`config.mk`:
```
export PLATFORM = asap7
export DESIGN_NAME = mac_job_scheduler
export DESIGN_NICKNAME = d
export VERILOG_FILES = /design/src/rtl/mac_job_scheduler.sv
export SDC_FILE = /design/constraint.sdc
export NUM_CORES = 1
export LEC_CHECK = 0
export ABC_AREA = 0
export BUFFER_PORTS_ARGS = -buffer_cell BUFx2_ASAP7_75t_R
export CORE_UTILIZATION = 60
export CORNER = TC
export DETAILED_ROUTE_END_ITERATION = 10
export GPL_TIMING_DRIVEN = 1
export PLACE_DENSITY = 0.84
export SLEW_MARGIN = 20
export SYNTH_ARGS = -nofsm -noshare
export SYNTH_HDL_FRONTEND = slang
export SYNTH_SLANG_ARGS = --single-unit
```
`constraint.sdc`:
```
# times in ps, capacitances in fF
create_clock -name i_clk -period 690 [get_ports i_clk]
set_input_delay 69 -clock i_clk [delete_from_list [all_inputs] [get_ports i_clk]]
set_output_delay 69 -clock i_clk [all_outputs]
set_load 1 [all_outputs]
```
`src/rtl/mac_job_scheduler.sv`:
```
// mac_job_scheduler: round-robin job controller for the pipelined matrix MAC.
// Grants one requester at a time, clears the MAC, runs it until mac_done or a
// watchdog timeout, then pulses done (and err on timeout) to the grantee.
// Every output is registered from the next-state value, so each output changes
// on the same edge as the state it belongs to.
module mac_job_scheduler #(
  parameter int NUM_REQ        = 2,
  parameter int CLR_CYCLES     = 2,
  parameter int TIMEOUT_CYCLES = 256,
  parameter int CNT_WIDTH      = 16
) (
  input  logic                       i_clk,
  input  logic                       i_rst,
  input  logic [NUM_REQ-1:0]         i_req,
  output logic [NUM_REQ-1:0]         o_gnt,
  output logic [$clog2(NUM_REQ)-1:0] o_gnt_id,
  output logic [NUM_REQ-1:0]         o_done,
  output logic [NUM_REQ-1:0]         o_err,
  output logic                       o_busy,
  output logic                       o_mac_rstn,
  output logic                       o_mac_start,
  input  logic                       i_mac_done,
  output logic [CNT_WIDTH-1:0]       o_jobs_done
);

  localparam int IDW = $clog2(NUM_REQ);
  localparam int CCW = $clog2(CLR_CYCLES + 1);
  localparam int WDW = $clog2(TIMEOUT_CYCLES + 1);

  typedef enum logic [2:0] {
    S_IDLE  = 3'd0,
    S_CLEAR = 3'd1,
    S_RUN   = 3'd2,
    S_DONE  = 3'd3,
    S_ABORT = 3'd4
  } state_t;

  state_t           r_state;
  state_t           w_next;
  logic [IDW-1:0]   r_ptr;
  logic [CCW-1:0]   r_clr_cnt;
  logic [WDW-1:0]   r_wd;

  logic             w_any;
  logic [IDW-1:0]   w_pick;
  logic             w_clr_last;
  logic             w_wd_hit;
  logic [IDW-1:0]   w_ptr_inc;

  logic [NUM_REQ-1:0]   w_gnt_n;
  logic [IDW-1:0]       w_gnt_id_n;
  logic [NUM_REQ-1:0]   w_done_n;
  logic [NUM_REQ-1:0]   w_err_n;
  logic                 w_busy_n;
  logic                 w_rstn_n;
  logic                 w_start_n;
  logic [CNT_WIDTH-1:0] w_jobs_n;

  // First set request at or above the pointer, wrapping around.
  function automatic logic [IDW-1:0] rr_pick(input logic [NUM_REQ-1:0] req,
                                             input logic [IDW-1:0] ptr);
    logic [IDW-1:0] pick;
    logic           found;
    int             idx;
    pick  = '0;
    found = 1'b0;
    for (int i = 0; i < NUM_REQ; i++) begin
      idx = (int'(ptr) + i) % NUM_REQ;
      if (!found && req[idx]) begin
        pick  = IDW'(idx);
        found = 1'b1;
      end
    end
    return pick;
  endfunction

  // One-hot vector with only bit idx set.
  function automatic logic [NUM_REQ-1:0] onehot(input logic [IDW-1:0] idx);
    return {{(NUM_REQ-1){1'b0}}, 1'b1} << idx;
  endfunction

  assign w_any      = |i_req;
  assign w_pick     = rr_pick(i_req, r_ptr);
  assign w_clr_last = (r_clr_cnt == CCW'(CLR_CYCLES - 1));
  assign w_wd_hit   = (r_wd == WDW'(TIMEOUT_CYCLES - 1));
  assign w_ptr_inc  = (o_gnt_id == IDW'(NUM_REQ - 1)) ? '0 : o_gnt_id + IDW'(1);

  // State register.
  always_ff @(posedge i_clk) begin
    if (i_rst) begin
      r_state <= S_IDLE;
    end else begin
      r_state <= w_next;
    end
  end

  // Next-state logic; in RUN a mac_done beats a simultaneous timeout.
  always_comb begin
    w_next = r_state;
    case (r_state)
      S_IDLE:  w_next = w_any ? S_CLEAR : S_IDLE;
      S_CLEAR: w_next = w_clr_last ? S_RUN : S_CLEAR;
      S_RUN: begin
        if (i_mac_done) begin
          w_next = S_DONE;
        end else if (w_wd_hit) begin
          w_next = S_ABORT;
        end else begin
          w_next = S_RUN;
        end
      end
      S_DONE:  w_next = S_IDLE;
      S_ABORT: w_next = S_IDLE;
      default: w_next = S_IDLE;
    endcase
  end

  // Next values of the registered outputs, derived from the state being entered.
  always_comb begin
    w_gnt_n    = o_gnt;
    w_gnt_id_n = o_gnt_id;
    w_done_n   = '0;
    w_err_n    = '0;
    w_busy_n   = (w_next != S_IDLE);
    w_rstn_n   = (w_next != S_CLEAR);
    w_start_n  = (w_next == S_RUN);
    w_jobs_n   = o_jobs_done;
    if (r_state == S_IDLE && w_any) begin
      w_gnt_n    = onehot(w_pick);
      w_gnt_id_n = w_pick;
    end else if (w_next == S_IDLE) begin
      w_gnt_n = '0;
    end else begin
      w_gnt_n = o_gnt;
    end
    if (w_next == S_DONE) begin
      w_done_n = onehot(o_gnt_id);
      if (o_jobs_done != {CNT_WIDTH{1'b1}}) begin
        w_jobs_n = o_jobs_done + CNT_WIDTH'(1);
      end else begin
        w_jobs_n = o_jobs_done;
      end
    end else if (w_next == S_ABORT) begin
      w_done_n = onehot(o_gnt_id);
      w_err_n  = onehot(o_gnt_id);
    end else begin
      w_done_n = '0;
    end
  end

  // Output registers; reset forces mac_rstn low so the MAC is cleared at once.
  always_ff @(posedge i_clk) begin
    if (i_rst) begin
      o_gnt       <= '0;
      o_gnt_id    <= '0;
      o_done      <= '0;
      o_err       <= '0;
      o_busy      <= 1'b0;
      o_mac_rstn  <= 1'b0;
      o_mac_start <= 1'b0;
      o_jobs_done <= '0;
    end else begin
      o_gnt       <= w_gnt_n;
      o_gnt_id    <= w_gnt_id_n;
      o_done      <= w_done_n;
      o_err       <= w_err_n;
      o_busy      <= w_busy_n;
      o_mac_rstn  <= w_rstn_n;
      o_mac_start <= w_start_n;
      o_jobs_done <= w_jobs_n;
    end
  end

  // Clear-phase length counter, watchdog and round-robin pointer.
  always_ff @(posedge i_clk) begin
    if (i_rst) begin
      r_clr_cnt <= '0;
      r_wd      <= '0;
      r_ptr     <= '0;
    end else begin
      r_clr_cnt <= (r_state == S_CLEAR) ? r_clr_cnt + CCW'(1) : '0;
      r_wd      <= (r_state == S_RUN) ? r_wd + WDW'(1) : '0;
      if (r_state == S_DONE || r_state == S_ABORT) begin
        r_ptr <= w_ptr_inc;
      end else begin
        r_ptr <= r_ptr;
      end
    end
  end

endmodule

```
==> metrics.cfg, run 1 <==
[clock_tree]
cts_tree=done
cts_root_buf=BUFx2
cts_buffers=5
clk_latency_ps=53
clkSinkCount=41
cts_max_level=2
hold_buffers=0
post-cts-setup-buffer-count=0
cts.repair.resized=0
clk_pin_slew_ps=34
cts_buffer_depth=2

[global_route]
grt_max_degree=22
m4_usage_pct=2.701
use_m2_pct=15.27
grt_pass1_vias=1635
busiest_layer=M2
m3_usage_pct=12.65
grt_pass1_wl_um=686
grt_overflow_total=0
grt_usage_pct=6.778

[route]
initialDrtViolationCount=41
vias=1793
drc=0
vias_per_cell=6.291
drt-total-wl_um=396
wire_per_inst_um=1.389
drtAntennaViolNets=0
first_pass_iters=3

[logic_synthesis]
synth_fp_nets=215
yosysWarnings=1
ys_types=28
yosysSeqAreaShare_pct=44.28
ys_ff_latch=41
avgSynthCellArea_um2=0.1286
netlist_instances=210
synth_area_um2=27.00

[worst_setup_path]
start_kind=flop
r2r_slack_ps=376
reg2regPathDepth=5
critical_path.endpoint=o_jobs_done[14]
cp_slowest_stage_delay_ps=90
crit_chain=NAND2x1, OR3x2, OR3x1, OR5x1, OA211x2
r2r_start=r_state[2]
crit_required_ps=739
setup.worst_path.start=r_state[2]
cp.arrival_ps=362
cp-end-kind=flop
path_class=flop to flop
crit-reg2reg-capture=o_jobs_done[14]
path_max_fanout=11
slowest_stage=DFFHQNx1

[die]
dieArea_um2=75.83
die_w_um=8.708
initial_core_util_pct=62.74
num_rows=24
ios=31
coreArea_um2=43.04
die_h_um=8.708

[layout]
fin_cells=285
fin_util_pct=70.29
multi_input_comb_area_um2=12.63
fillers=244
final_common_cell=DFFHQNx1
diodes=0
final_nets=242
layout_common_cells=41 x DFFHQNx1, 36 x BUFx2, 35 x INVx1, 17 x AND3x1, 13 x AND2x2
fin_area_um2=30.25
syn_to_final_growth_pct=12.04
seqCellArea_um2=11.96
drive_gt1_share_pct=31.22

[sta]
whs_ps=32.14
timing.final.hold_violations=0
rsz0062_at_grt=no
min_period_over_period_pct=45.49
tns_ps=0
skew_ps=5.622
worst_slew_pin_slew_ps=134.4
setup_viol=0
setup_slack_ps=376.1
fin_crit_ps=313.9
fmax_ghz=3.186
maxSlewViolCount=0
relSlewSlack_pct=57.99

[place]
port_buffers=30
dpl.hpwl_um=302.8
placed_cells=278
gp_congestion=0.4884
pre_cts_slack_ps=361.5
post_dp_cell_area_um2=29.70

[min_path]
hold_class=input port to flop

[status]
status=complete, no violations

[power]
combinationalPowerShare_pct=8.3
p_seq_share_pct=63.7
ir_drop_v=0.001074
powerDensity_mw_per_mm2=3811
totalPowerFinal_uw=115.3
leakagePower_nw=27.44
switching_share_pct=23.48
p_int_uw=88.20
p_sw_uw=27.08
clock_power_share_pct=27.9

[job]
drv_cap=0

-- kinds of logic after synthesis --
kind of cell           count (synthesis)  share of synthesized area, %
XOR/XNOR                               7                         4.158
AND/OR/NAND/NOR                       84                         29.21
flip-flops                            41                         44.28
buffers and inverters                 45                         8.963
AO/OA/AOI/OAI                         33                         13.39
-- routing by layer --
layer,part of all wire (%),wire length (um)
M2,40,159
M3,47,187
M4,8.3,33
M5,3.8,15
M6,0,0
M7,0,0
-- state kept, by name, summed over array words and instances, names as in the netlist --
signal,flops
r_clr_cnt,2
r_ptr,1
o_gnt,2
o_mac_start,1
o_err,2
o_done,2
r_wd,9
r_state,3
o_gnt_id,1
o_busy,1
o_mac_rstn,1
o_jobs_done,16
-- critical path: cells and delay by family, from the launching register on --
family	cells	cell delay (ps)
DFF	1	90
AOI/OAI and AO/OA	1	36
and+or+nand+nor	4	182
-- Yosys cell counts --
library cell,count,area [um2]
DFFHQNx1,41,11.96
INVx1,35,1.531
AND3x1,17,1.487
AND2x2,13,1.137
OR4x1,12,1.225
NAND2x1,10,0.8748
AO21x1,9,0.7873
OAI21x1,9,1.050
OR3x1,9,0.7873
OA211x2,8,0.9331
BUFx2,7,0.5103
NOR2x1,7,0.6124
XNOR2x2,5,0.8019
AND4x1,4,0.4082
OR2x2,4,0.3499
AOI21x1,3,0.3499
OR5x1,3,0.3499
BUFx6f,2,0.2916
NOR3x1,2,0.3208
XOR2x2,2,0.3208
AO21x2,1,0.1021
AO32x1,1,0.1166
AOI211x1,1,0.1750
BUFx3,1,0.08748
OA21x2,1,0.1021
OR2x4,1,0.1166
OR3x2,1,0.1021
OR4x2,1,0.1166
-- power by group through the flow --
stage | Sequential, mW | Clock [mW] | Combinational, mW
after floorplan | 0.0759 | 0 | 0.00836
after global placement | 0.0767 | 0 | 0.00958
after detailed placement | 0.0767 | 0 | 0.00961
after CTS | 0.0735 | 0.0323 | 0.00963
after global routing | 0.0736 | 0.0342 | 0.0101
final | 0.0735 | 0.0322 | 0.00961
-- how the worst min path moves through the flow --
stage / startpoint / end / cells past startpoint
floorplan: r_wd[7] / r_wd[7] / 1
CTS: i_rst / o_jobs_done[15] / 2
global placement: r_wd[7] / r_wd[7] / 1
detailed placement: r_wd[7] / r_wd[7] / 1
finish: i_rst / o_jobs_done[15] / 2
global route: i_rst / o_jobs_done[15] / 2
-- final cells by class --
class                   count  area share [%]
inverters                  35           5.060
clock buffers               7           1.831
repair buffers             30           7.229
multi-input cells         124           41.74
well taps                  48           4.627
flip-flops and latches     41           39.52
Note: power is estimated with default switching activity, not from simulation.
==> run 2: changes to the inputs <==
- CORE_UTILIZATION: 60 -> 57
- PLACE_DENSITY: 0.84 -> 0.81
- clock period: 690 -> 300 ps (I/O delays scaled with it)
==> metrics.cfg, run 2 (synthesis results as in run 1) <==
[status]
status=complete, no violations

[clock_tree]
cts_root_buf=BUFx2
cts_buffer_depth=2  ; unchanged
clk_latency_ps=56  ; +3 ps
post-cts-setup-buffer-count=0  ; unchanged
cts_max_level=2  ; unchanged
clkSinkCount=41  ; unchanged
clk_pin_slew_ps=41  ; +7 ps
cts_tree=done
cts_buffers=5  ; unchanged

[worst_setup_path]
path_max_fanout=5  ; -6
cp.buffers_inverters=0  ; unchanged
cp_slowest_stage_delay_ps=67  ; -23 ps
crit_chain=OR4x2, OR2x2, OR3x1, OR5x1, OA211x2
path_delay_family=simple AND/OR/NAND/NOR gates
crit_required_ps=357  ; -382 ps
path_class=flop to flop
slowest_stage=DFFHQNx1
start_kind=flop
cp-end-kind=flop
cp.arrival_ps=335  ; -27 ps

[route]
first_pass_iters=4  ; +1
initialDrtViolationCount=12  ; -71%
drtAntennaViolNets=0  ; unchanged
vias_per_cell=6.165  ; -2.0%
vias=1868  ; +4.2%
drt-total-wl_um=415  ; +4.8%
drc=0  ; unchanged
wire_per_inst_um=1.370  ; -1.4%

[power]
p_seq_share_pct=54.9  ; -8.8 points
powerDensity_mw_per_mm2=9505  ; +150%
p_sw_uw=73.29  ; +170%
combinationalPowerShare_pct=8.4  ; about the same
switching_share_pct=24.07  ; +0.59 points
p_int_uw=231.1  ; +160%
clock_power_share_pct=36.7  ; +8.8 points
leakagePower_nw=30.92  ; +13%
ir_drop_v=0.002548  ; +140%

[sta]
worst_slew_pin_slew_ps=82.57  ; -51.87 ps
maxSlewViolCount=0  ; unchanged
fin_crit_ps=278.9  ; -34.99 ps
whs_ps=2.829  ; -29.31 ps
skew_ps=5.520  ; -0.1015 ps
rsz0062_at_grt=no
fmax_ghz=3.585  ; +13%
setup_viol=0  ; unchanged
tns_ps=0  ; unchanged
min_period_over_period_pct=92.97  ; +47 points
timing.final.hold_violations=0  ; unchanged
relSlewSlack_pct=74.20  ; +16 points

[layout]
largest_reg_flops=16  ; unchanged
seqCellArea_um2=11.96  ; unchanged
syn_to_final_growth_pct=18.63
fillers=259  ; +6.1%
final_nets=257  ; +6.2%
multi_input_comb_area_um2=12.63  ; unchanged
drive_gt1_share_pct=35.57  ; +4.3 points
largestRegisters=o_jobs_done (16), r_wd (9), r_state (3)
final_common_cell=DFFHQNx1
top_register=o_jobs_done
diodes=0  ; unchanged
layout_common_cells=41 x DFFHQNx1, 36 x BUFx2, 35 x INVx1, 17 x AND3x1, 14 x BUFx3

[global_route]
grt_overflow_total=0  ; unchanged
grt_pass1_vias=1742  ; +6.5%
grt_max_degree=20  ; -9.1%
grt_pass1_wl_um=713  ; +3.9%
grt_usage_pct=7.000  ; +0.22 points

[die]
initial_core_util_pct=58.79  ; -3.9 points
num_rows=25  ; +4.2%
coreArea_um2=45.93  ; +6.7%
dieArea_um2=78.89  ; +4.0%
ios=31  ; unchanged
die_h_um=8.882  ; +2.0%
die_w_um=8.882  ; +2.0%

[place]
port_buffers=30  ; unchanged
dpl.hpwl_um=320.5  ; +5.8%
gp_congestion=0.4975  ; +1.9%

[min_path]
hold_class=input port to flop

[job]
drv_cap=0  ; unchanged

[run 2: worst paths after layout]
path         cells after the start      startpoint               to  slack (ps)
max                              5  o_jobs_done[2]  o_jobs_done[14]          21
min                              3           i_rst  o_jobs_done[15]           3
min reg2reg                      1         r_wd[7]          r_wd[7]          57
max reg2reg                      5  o_jobs_done[2]  o_jobs_done[14]          21
[run 2: power groups by stage]
stage | registers (mW) | logic, mW | clock network, mW
6_report | 0.167 | 0.0255 | 0.112
5_1_grt | 0.167 | 0.0269 | 0.117
4_1_cts | 0.167 | 0.0255 | 0.112
3_5_place_dp | 0.175 | 0.0252 | 0
3_3_place_gp | 0.175 | 0.0251 | 0
2_1_floorplan | 0.174 | 0.0192 | 0
[run 2: stage by stage]
step | setup WS [ps] | area (um2) | std cells | total power, mW | util (%)
global route | 15.37 | 32.03 | 303 | 0.3111 | 69.75
CTS | 22.53 | 32.03 | 303 | 0.3049 | 69.75
detailed placement | 25.81 | 30.98 | 294 | 0.2000 | 67.46
finish | 21.08 | 32.03 | 303 | 0.3045 | 69.75
global placement | 28.48 | 30.98 | 294 | 0.1998 | 67.46
floorplan | 19.50 | 27.00 | 210 | 0.1937 | -
[run 2: area by class of cell]
type	instances	area share, %
clock buffer	6	2.503
clock inverter	2	0.5462
multi-input combinational	124	39.42
inverter	35	4.779
timing repair buffer	45	10.88
sequential	41	37.32
tap	50	4.552
[run 2: repair_timing]
action / 4_1_cts / 5_1_grt
hold buffers: 1 / 0
hold endpoints to repair: 3 / 0
endpoints found under the setup margin: 0 / 0
resized for setup: 0 / 0
[run 2: worst min-delay path: stages]
cell and delay, ps:
BUFx2 13, BUFx2 25, OAI21x1 11
[run 2: routing by layer]
layer,routed length (um),vias up,global-route usage (%)
M5,19,0,3.045
M2,160,972,14.38
M4,32,27,2.960
M3,202,85,13.84
M1,-,784,-
M7,0,-,0
M6,0,0,0
==> run 3: changes to the inputs <==
- ABC_AREA: 0 -> 1
- CORE_ASPECT_RATIO: unset -> 0.8
- CORE_UTILIZATION: 57 -> 60
- CTS_BUF_LIST: unset -> BUFx4_ASAP7_75t_R
- PLACE_DENSITY: 0.81 -> 0.84
==> metrics.cfg, run 3 <==
[logic_synthesis]
ys.flop_type=DFFHQNx1
yosysWarnings=1  ; unchanged
ys_ff_latch=41  ; unchanged
ys_async_sr_fraction_pct=0  ; unchanged
yosysTopAreaCellShare_pct=38.57  ; -5.7 points
synth_area_um2=31.00  ; +15%
netlist_top_cells_count=48 x INVx1, 41 x DFFHQNx1, 33 x NAND2x1
ys_types=24  ; -14%
yosysMostFrequentCell=INVx1
synth_fp_nets=258  ; +20%
yosysSeqAreaShare_pct=38.57  ; -5.7 points
yosysTopAreaCell=DFFHQNx1
synth_area_leaders=DFFHQNx1 39%, NAND2x1 9.3%, NOR2x1 8.2%
netlist_instances=253  ; +20%
avgSynthCellArea_um2=0.1225  ; -4.7%

[clock_tree]
clk_latency_ps=56  ; about the same
clk_pin_slew_ps=24  ; -18 ps
post-cts-setup-buffer-count=0  ; unchanged
cts.repair.resized=0  ; unchanged
cts_buffer_depth=2  ; unchanged
cts_root_buf=BUFx4
clkSinkCount=41  ; unchanged
cts_buffers=5  ; unchanged
cts_tree=done
hold_buffers=0  ; -1
cts_max_level=2  ; unchanged

[job]
drv_cap=0  ; unchanged

[power]
combinationalPowerShare_pct=9.3  ; +0.9 points
totalPowerFinal_uw=286.1  ; -6.0%
p_sw_uw=70.79  ; -3.4%
powerDensity_mw_per_mm2=8055  ; -15%
clock_power_share_pct=31.7  ; -5.0 points
switching_share_pct=24.74  ; +0.67 points
p_seq_share_pct=58.9  ; +4.0 points
p_int_uw=215.3  ; -6.9%
leakagePower_nw=30.60  ; -1.0%
ir_drop_v=0.002733  ; +7.3%

[sta]
fin_crit_ps=278.0  ; -0.9383 ps
whs_ps=2.933  ; +0.1037 ps
worst_slew_pin_slew_ps=104.4  ; +21.79 ps
relSlewSlack_pct=67.39  ; -6.8 points
setup_slack_ps=22.02  ; +0.9383 ps
min_period_over_period_pct=92.66  ; -0.31 points
maxSlewViolCount=0  ; unchanged
fmax_ghz=3.597  ; +0.34%
rsz0062_at_grt=no
tns_ps=0  ; unchanged
skew_ps=3.369  ; -2.152 ps
timing.final.hold_violations=0  ; unchanged
setup_viol=0  ; unchanged

[layout]
largestRegisters=o_jobs_done (16), r_wd (9), r_state (3)
fin_area_um2=35.52  ; +11%
largest_reg_flops=16  ; unchanged
diodes=0  ; unchanged
final_nets=298  ; +16%
layout_common_cells=48 x INVx1, 41 x DFFHQNx1, 33 x NAND2x1, 30 x BUFx2, 29 x NOR2x1
fin_util_pct=71.56  ; +1.8 points
fin_cells=340  ; +12%
syn_to_final_growth_pct=14.58
top_register=o_jobs_done
drive_gt1_share_pct=24.49  ; -11 points
final_common_cell=INVx1

[global_route]
grt_overflow_total=0  ; unchanged
grt_max_degree=16  ; -20%
grt_pass1_wl_um=859  ; +20%
grt_pass1_vias=1998  ; +15%
grt_usage_pct=8.124  ; +1.1 points

[die]
dieArea_um2=84.58  ; +7.2%
coreArea_um2=49.63  ; +8.1%
die_h_um=8.428  ; -5.1%
initial_core_util_pct=62.46  ; +3.7 points
die_w_um=10.04  ; +13%
ios=31  ; unchanged
num_rows=23  ; -8.0%

[place]
port_buffers=30  ; unchanged
placed_cells=332  ; +13%
pre_cts_slack_ps=18.94  ; -6.876 ps
post_dp_cell_area_um2=34.77  ; +12%
dpl.hpwl_um=408.1  ; +27%
gp_congestion=0.5252  ; +5.6%

[route]
drt-total-wl_um=513  ; +24%
drtAntennaViolNets=0  ; unchanged
dr_wl_m3_um=242  ; +20%
vias_per_cell=6.129  ; -0.58%
vias=2084  ; +12%
wl_m4_um=50  ; +56%
drt-m2-wl_um=200  ; +25%
first_pass_iters=4  ; unchanged
initialDrtViolationCount=28  ; +16
drc=0  ; unchanged
wire_per_inst_um=1.509  ; +10%

[status]
status=complete, no violations

[worst_setup_path]
crit_required_ps=355  ; -2 ps
cp.arrival_ps=333  ; -3 ps
path_max_fanout=9  ; +4
start_kind=flop
cp-end-kind=flop
path_class=flop to flop

[min_path]
hold_class=input port to flop

-- run 3: final timing paths --
kind | cells past startpoint | from | slack, ps | to
max | 7 | o_jobs_done[1] | 22 | o_jobs_done[12]
min | 2 | i_rst | 3 | o_jobs_done[3]
max reg2reg | 7 | o_jobs_done[1] | 22 | o_jobs_done[12]
min reg2reg | 1 | r_wd[7] | 53 | r_wd[7]
-- run 3: final cells by class --
class | instances | area (um2)
clock buffer | 6 | 0.6124
clock inverter | 2 | 0.1312
fill | 276 | 14.11
inverter | 49 | 2.158
multi-input combinational | 159 | 16.52
sequential | 41 | 11.96
tap | 46 | 1.341
timing repair buffer | 37 | 2.799
-- run 3: metal layers --
layer	GRT usage [%]	vias to the layer above	part of all wire (%)
M7	0	-	0
M6	0	0	0
M5	2.877	0	3.7
M4	3.400	25	9.7
M3	15.88	96	47
M2	17.61	1101	39
M1	-	862	-
-- run 3: cells by family after synthesis --
family	count (synthesis)	synth area share, %
flops	41	38.57
compound gates	38	13.78
simple gates	116	36.92
xor+xnor	5	2.587
buf+inv	53	8.137
-- run 3: power by group through the flow --
| stage | clock, mW | combinational (mW) | sequential, mW |
|---|---|---|---|
| after detailed placement | 0 | 0.0268 | 0.175 |
| after floorplan | 0 | 0.0211 | 0.175 |
| after CTS | 0.0919 | 0.0269 | 0.169 |
| final | 0.0908 | 0.0267 | 0.169 |
| after global routing | 0.0963 | 0.0283 | 0.169 |
| after global placement | 0 | 0.0265 | 0.175 |
-- run 3: critical path, cell delays in order, from the launching register on --
cell	delay (ps)
DFFHQNx1	71
NOR2x2	24
NAND2x2	23
NOR2x2	25
NAND3x1	36
OAI21x1	48
OAI21x1	30
NOR2x2	15
